File: config.mk
export PLATFORM = ihp-sg13g2
export DESIGN_NAME = store_buffer
export DESIGN_NICKNAME = d
export VERILOG_FILES = /design/src/rtl/store_buffer.sv
export SDC_FILE = /design/constraint.sdc
export NUM_CORES = 1
export LEC_CHECK = 0
export CELL_PAD_IN_SITES_DETAIL_PLACEMENT = 0
export CELL_PAD_IN_SITES_GLOBAL_PLACEMENT = 1
export CORE_MARGIN = 30
export CORE_UTILIZATION = 45
export CTS_CLUSTER_DIAMETER = 60
export CTS_CLUSTER_SIZE = 5
export DETAILED_ROUTE_END_ITERATION = 10
export DONT_BUFFER_PORTS = 1
export GPL_TIMING_DRIVEN = 0
export MAX_ROUTING_LAYER = Metal4
export PLACE_DENSITY = 0.74
export SETUP_SLACK_MARGIN = 0.2
export SYNTH_ARGS = -nofsm -noshare
export SYNTH_HDL_FRONTEND = slang
export SYNTH_SLANG_ARGS = --single-unit
File: constraint.sdc
create_clock -name clk -period 1.14 [get_ports clk]
set_input_delay 0.057 -clock clk [delete_from_list [all_inputs] [get_ports clk]]
set_output_delay 0.057 -clock clk [all_outputs]
set_load 0.05 [all_outputs]
File: src/rtl/store_buffer.sv
`default_nettype none
// ============================================================================
// Module      : store_buffer
// Description : Posted-store FIFO sitting after the STD stage. Accepts
//               {address, stored_data} pairs, holds them in order and drains
//               them to the data-memory port over a req/ack handshake.
//               Optional store-to-load forwarding of the youngest matching
//               pending store is enabled by defining STORE_FORWARD_EN.
// Revision    : 1.0 - initial release
// ============================================================================
module store_buffer #(
    parameter int DATA_W = 20,
    parameter int ADDR_W = 10,
    parameter int DEPTH  = 4
) (
    input  logic                       clk,
    input  logic                       rst,
    // store side (from STD)
    input  logic                       st_valid,
    output logic                       st_ready,
    input  logic [ADDR_W-1:0]          st_addr,
    input  logic [DATA_W-1:0]          st_data,
    // data-memory write port
    output logic                       mem_req,
    output logic [ADDR_W-1:0]          mem_addr,
    output logic [DATA_W-1:0]          mem_wdata,
    input  logic                       mem_ack,
    // status
    output logic [$clog2(DEPTH):0]     count,
    output logic                       empty,
    // load forwarding lookup
    input  logic [ADDR_W-1:0]          ld_addr,
    output logic                       fwd_hit,
    output logic [DATA_W-1:0]          fwd_data
);

    localparam int PTR_W = $clog2(DEPTH);
    localparam int CNT_W = $clog2(DEPTH) + 1;

    localparam logic [CNT_W-1:0] c_full_count = CNT_W'(DEPTH);
    localparam logic [CNT_W-1:0] c_one        = CNT_W'(1);
    localparam logic [PTR_W-1:0] c_ptr_one    = PTR_W'(1);

    typedef enum logic [0:0] {
        S_IDLE = 1'b0,
        S_REQ  = 1'b1
    } state_t;

    // entry storage (no reset needed: only occupied slots are ever read)
    logic [ADDR_W-1:0] r_addr_q [DEPTH];
    logic [DATA_W-1:0] r_data_q [DEPTH];

    logic [PTR_W-1:0]  r_head;
    logic [PTR_W-1:0]  r_tail;
    logic [CNT_W-1:0]  r_count;
    state_t            r_state;
    state_t            w_next_state;

    logic              w_full;
    logic              w_empty;
    logic              w_push;
    logic              w_pop;
    logic              w_load;
    logic [ADDR_W-1:0] w_load_addr;
    logic [DATA_W-1:0] w_load_data;
    logic [PTR_W-1:0]  w_head_next;

    logic [ADDR_W-1:0] r_mem_addr;
    logic [DATA_W-1:0] r_mem_wdata;

    assign w_full      = (r_count == c_full_count);
    assign w_empty     = (r_count == '0);
    // Readiness depends only on occupancy, so a full buffer refuses a store
    // even in a cycle where the head is being acknowledged.
    assign w_push      = st_valid && !w_full;
    assign w_head_next = r_head + c_ptr_one;

    assign st_ready  = !w_full;
    assign empty     = w_empty;
    assign count     = r_count;
    assign mem_req   = (r_state == S_REQ);
    assign mem_addr  = r_mem_addr;
    assign mem_wdata = r_mem_wdata;

    // Capture incoming stores at the tail slot
    always_ff @(posedge clk) begin
        if (w_push) begin
            r_addr_q[r_tail] <= st_addr;
            r_data_q[r_tail] <= st_data;
        end
    end

    // Head/tail pointers and occupancy counter
    always_ff @(posedge clk or posedge rst) begin
        if (rst) begin
            r_head  <= '0;
            r_tail  <= '0;
            r_count <= '0;
        end else begin
            if (w_push) begin
                r_tail <= r_tail + c_ptr_one;
            end
            if (w_pop) begin
                r_head <= w_head_next;
            end
            case ({w_push, w_pop})
                2'b10:   r_count <= r_count + c_one;
                2'b01:   r_count <= r_count - c_one;
                default: r_count <= r_count;
            endcase
        end
    end

    // Drain FSM state register and registered memory-port address/data
    always_ff @(posedge clk or posedge rst) begin
        if (rst) begin
            r_state     <= S_IDLE;
            r_mem_addr  <= '0;
            r_mem_wdata <= '0;
        end else begin
            r_state <= w_next_state;
            if (w_load) begin
                r_mem_addr  <= w_load_addr;
                r_mem_wdata <= w_load_data;
            end
        end
    end

    // Drain FSM next-state: present the head, hold until ack, then chain to
    // the following entry without an idle cycle when one is available
    always_comb begin
        w_next_state = r_state;
        w_pop        = 1'b0;
        w_load       = 1'b0;
        w_load_addr  = '0;
        w_load_data  = '0;
        case (r_state)
            S_IDLE: begin
                if (!w_empty) begin
                    w_load       = 1'b1;
                    w_load_addr  = r_addr_q[r_head];
                    w_load_data  = r_data_q[r_head];
                    w_next_state = S_REQ;
                end
            end
            S_REQ: begin
                if (mem_ack) begin
                    w_pop = 1'b1;
                    if (r_count > c_one) begin
                        // next-oldest entry is already in storage
                        w_load      = 1'b1;
                        w_load_addr = r_addr_q[w_head_next];
                        w_load_data = r_data_q[w_head_next];
                    end else if (w_push) begin
                        // only remaining entry is the one arriving now;
                        // it is not in storage yet, so take it from the port
                        w_load      = 1'b1;
                        w_load_addr = st_addr;
                        w_load_data = st_data;
                    end else begin
                        w_next_state = S_IDLE;
                    end
                end
            end
            default: begin
                w_next_state = S_IDLE;
            end
        endcase
    end

`ifdef STORE_FORWARD_EN
    logic              w_fwd_hit;
    logic [DATA_W-1:0] w_fwd_data;
    logic [PTR_W-1:0]  w_idx;

    // Scan occupied entries oldest to youngest; later matches override, so
    // the result is the youngest pending store to the load address
    always_comb begin
        w_fwd_hit  = 1'b0;
        w_fwd_data = '0;
        w_idx      = '0;
        for (int k = 0; k < DEPTH; k++) begin
            w_idx = r_head + PTR_W'(k);
            if ((CNT_W'(k) < r_count) && (r_addr_q[w_idx] == ld_addr)) begin
                w_fwd_hit  = 1'b1;
                w_fwd_data = r_data_q[w_idx];
            end
        end
    end

    assign fwd_hit  = w_fwd_hit;
    assign fwd_data = w_fwd_data;
`else
    // Forwarding disabled: outputs tied off, lookup address intentionally idle
    logic w_unused_ld_addr;
    assign w_unused_ld_addr = ^ld_addr;
    assign fwd_hit  = 1'b0;
    assign fwd_data = '0;
`endif

endmodule
`default_nettype wire

==> results.md <==
* Status: finished, violations left
* Failing checks: fanout limit, setup timing
* Relative max-transition margin at between 80% and 90%
* CP Launch Point: count[1]
* Reg2reg start: count[1]
* Hold path startpoint: st_valid
* Grt total ovfl at 0
* Metal2 Use GR at 20.3%
* Worst-skew pair later-pin latency at 0.37 ns
* GP Congestion at 0.628
* Hold Path Class: in2reg
* # port buffers at 0
* Final worst path period share at 140%
* First-pass GRT wire length at 53.9 mm
* # H-tree levels at 5
* Cell Pwr Density at around 1500 nW/um^2
* Routed length per instance at approximately 36 um
* Vias in the first global route at 6732
* Metal3 GRT Util at 13.1%
* Clock sink total at between 150 and 200
* Max-capacitance violation count at 0
* Final worst setup slack at -0.453 ns
* Avg Vias per Cell at 6.26
* Ranking of synthesized cells by area: dfrbpq_1, mux2_1, mux4_1
* Number of buffers inserted during clock tree synthesis at 49
* Worst slack, placed at -1.01 ns
* Post-synth top cells: dfrbpq_1, mux2_1, a21oi_1, nand2b_1, nand2_1
* Die ar. at between 50000 and 60000 sq um
* Maximum fanout along the worst path at 8
* Multi-input gate area at 6450 sq um
* Leakage power figure at 0.992 uW
* Fillers at 1521
* Starting DRT DRC Count at 407
* Ys Warns at 1
* Total Neg Setup Slack at -45.57 ns
* CTS tree: done
* Tmin final at 1.59 ns
* WHS at 0.206 ns
* ANT cells at 0
* Most frequent cell after synthesis: dfrbpq_1
* # IOs at 101
* Die width at between 200 and 250 um
* Well tap count at 0
* Predominant post-synthesis flop cell: dfrbpq_1
* Post-synth top area share at 50.4%
* RSZ-0062 raised after global routing: yes
* Yosys reg bits at 158
* GR peak layer: Metal2
* Cells after Synth at 701
* Synthesized cell area at 15400 sq um
* FF+latch area at 7750 sq um
* Final WL at between 30 and 40 mm
* Initial antenna violation count at 0
* Largest net degree at the start of global routing at 17
* Antenna-violating nets left at 0
* Final worst clock skew at 0.00585 ns
* Peak supply drop at 0.0360 V
* Count of cell types in the netlist at 32
* Final Slew Violations at 0
* Core area at 33400 sq um
* DP HPWL at ~27 mm
* Share of cells above drive strength 1 at 20.3%
* WP data required at 1.39 ns
* Final Hold Fails at 0
* Pins over their fanout limit at 1
* Initial Utilization at 45.9%
* Setup Viol. Count Final at between 150 and 200
* Clock transition at path regs at 0.03 ns
* Maximum clock rate at between 600 and 700 MHz
* Critical path arrival at 1.85 ns
* Vias at 6418
* DRT Pass-1 Iters at 4
* Crit path launch type: register
* Die Y at about 240 um
* # rows at 48
* CTS Root Cell: buf_8
* Residual DRC at 0
* Metal4 Track Usage GR at 0.206%
* Net count, final at 1068
* Sequential area share after synthesis at between 50 and 60%
* Area Overhead vs Synth at 38.0%
* Clk buf depth at 3
* CP Capture Type: register
* Mean area per synthesized cell at 21.9 sq um
* Critical path class: reg2reg
* Worst-margin pin slew at 0.494 ns
* Gr usage total at between 10% and 20%
* Yosys top cell by area: dfrbpq_1
critical path: stages, from the launching register on:
cell      delay (ns)
dfrbpq_2        0.27
buf_16          0.12
nor3_2          0.40
nor2_2          0.13
buf_2           0.11
buf_8           0.09
buf_8           0.08
buf_16          0.07
buf_16          0.08
a22oi_1         0.08
nand2b_1        0.07
state kept, by name, summed over array words and instances, names as in the netlist:
| name | flops |
|---|---|
| r_tail | 2 |
| mem_wdata | 20 |
| r_addr_q | 40 |
| count | 3 |
| mem_req | 1 |
| r_head | 2 |
| mem_addr | 10 |
| r_data_q | 80 |
cell families (layout without fill, tap and decap cells):
logic type	count (synthesis)	count (layout)	synth area share (%)
multiplexers	180	180	25.3
flip-flops	158	158	50.4
AO/OA/AOI/OAI	125	125	8.80
buffers and inverters	116	302	8.19
AND/OR/NAND/NOR	112	112	6.44
XOR/XNOR	8	8	0.756
other	2	141	0.0945
final timing paths:
path / endpoint / slack, ns / cells past startpoint
min: mem_addr[9] / 0.21 / 6
max: mem_addr[8] / -0.45 / 10
min in group asynchronous: mem_wdata[6] / 0.23 / 2
max in group asynchronous: mem_addr[6] / 0.54 / 3
max reg2reg: mem_addr[8] / -0.45 / 10
min reg2reg: r_data_q[0][8] / 0.33 / 1
layer usage:
metal	vias to the layer above	routed length, um
Metal3	139	16300
Metal2	3099	19600
Metal5	-	0
Metal1	3180	-
Metal4	0	986
power by group:
group          switching (uW)  internal (uW)
Clock                    1880           4180
Sequential               2390          11400
Combinational            4630           7480
cell usage in the layout, fill, tap and decap left out, types with 30 or more instances in the layout:
cell type / count
a21oi_1: 43
nand2_1: 30
inv_1: 33
tiehi: 120
buf_16: 60
a22oi_1: 30
nand2b_1: 60
mux4_1: 31
buf_8: 67
dfrbpq_1: 154
mux2_1: 149
buf_1: 63
dlygate4sd3_1: 34
buf_2: 32
cell type report:
class | instances | share of cell area (%)
Sequential cell | 158 | 36.6
Multi-Input combinational cell | 425 | 30.4
Timing Repair Buffer | 133 | 12.4
Buffer | 84 | 7.71
Clock buffer | 51 | 7.17
Tie cell | 141 | 4.83
Inverter | 32 | 0.831
Clock inverter | 2 | 0.0514
metrics by stage:
| stage | power [uW] | area (sq um) | instances | util [%] |
|---|---|---|---|---|
| 6_report | 32000 | 21200 | 1026 | 63.3 |
| 4_1_cts | 31100 | 20400 | 1013 | 61.1 |
| 5_1_grt | 33300 | 21200 | 1026 | 63.3 |
| 3_3_place_gp | 22700 | 16500 | 840 | 49.5 |
| 3_5_place_dp | 23400 | 16900 | 894 | 50.6 |
| 2_1_floorplan | 20800 | 16500 | 840 | - |
repair_timing:
item | 4_1_cts | 5_1_grt
setup buffers | 32 | 13
resized for setup | 151 | 51
hold buffers | 34 | 0
endpoints found under the hold margin | 155 | 0
pin swaps | 24 | 33
endpoints found under the setup margin | 158 | 159
Power figures use the tool's default switching activity.
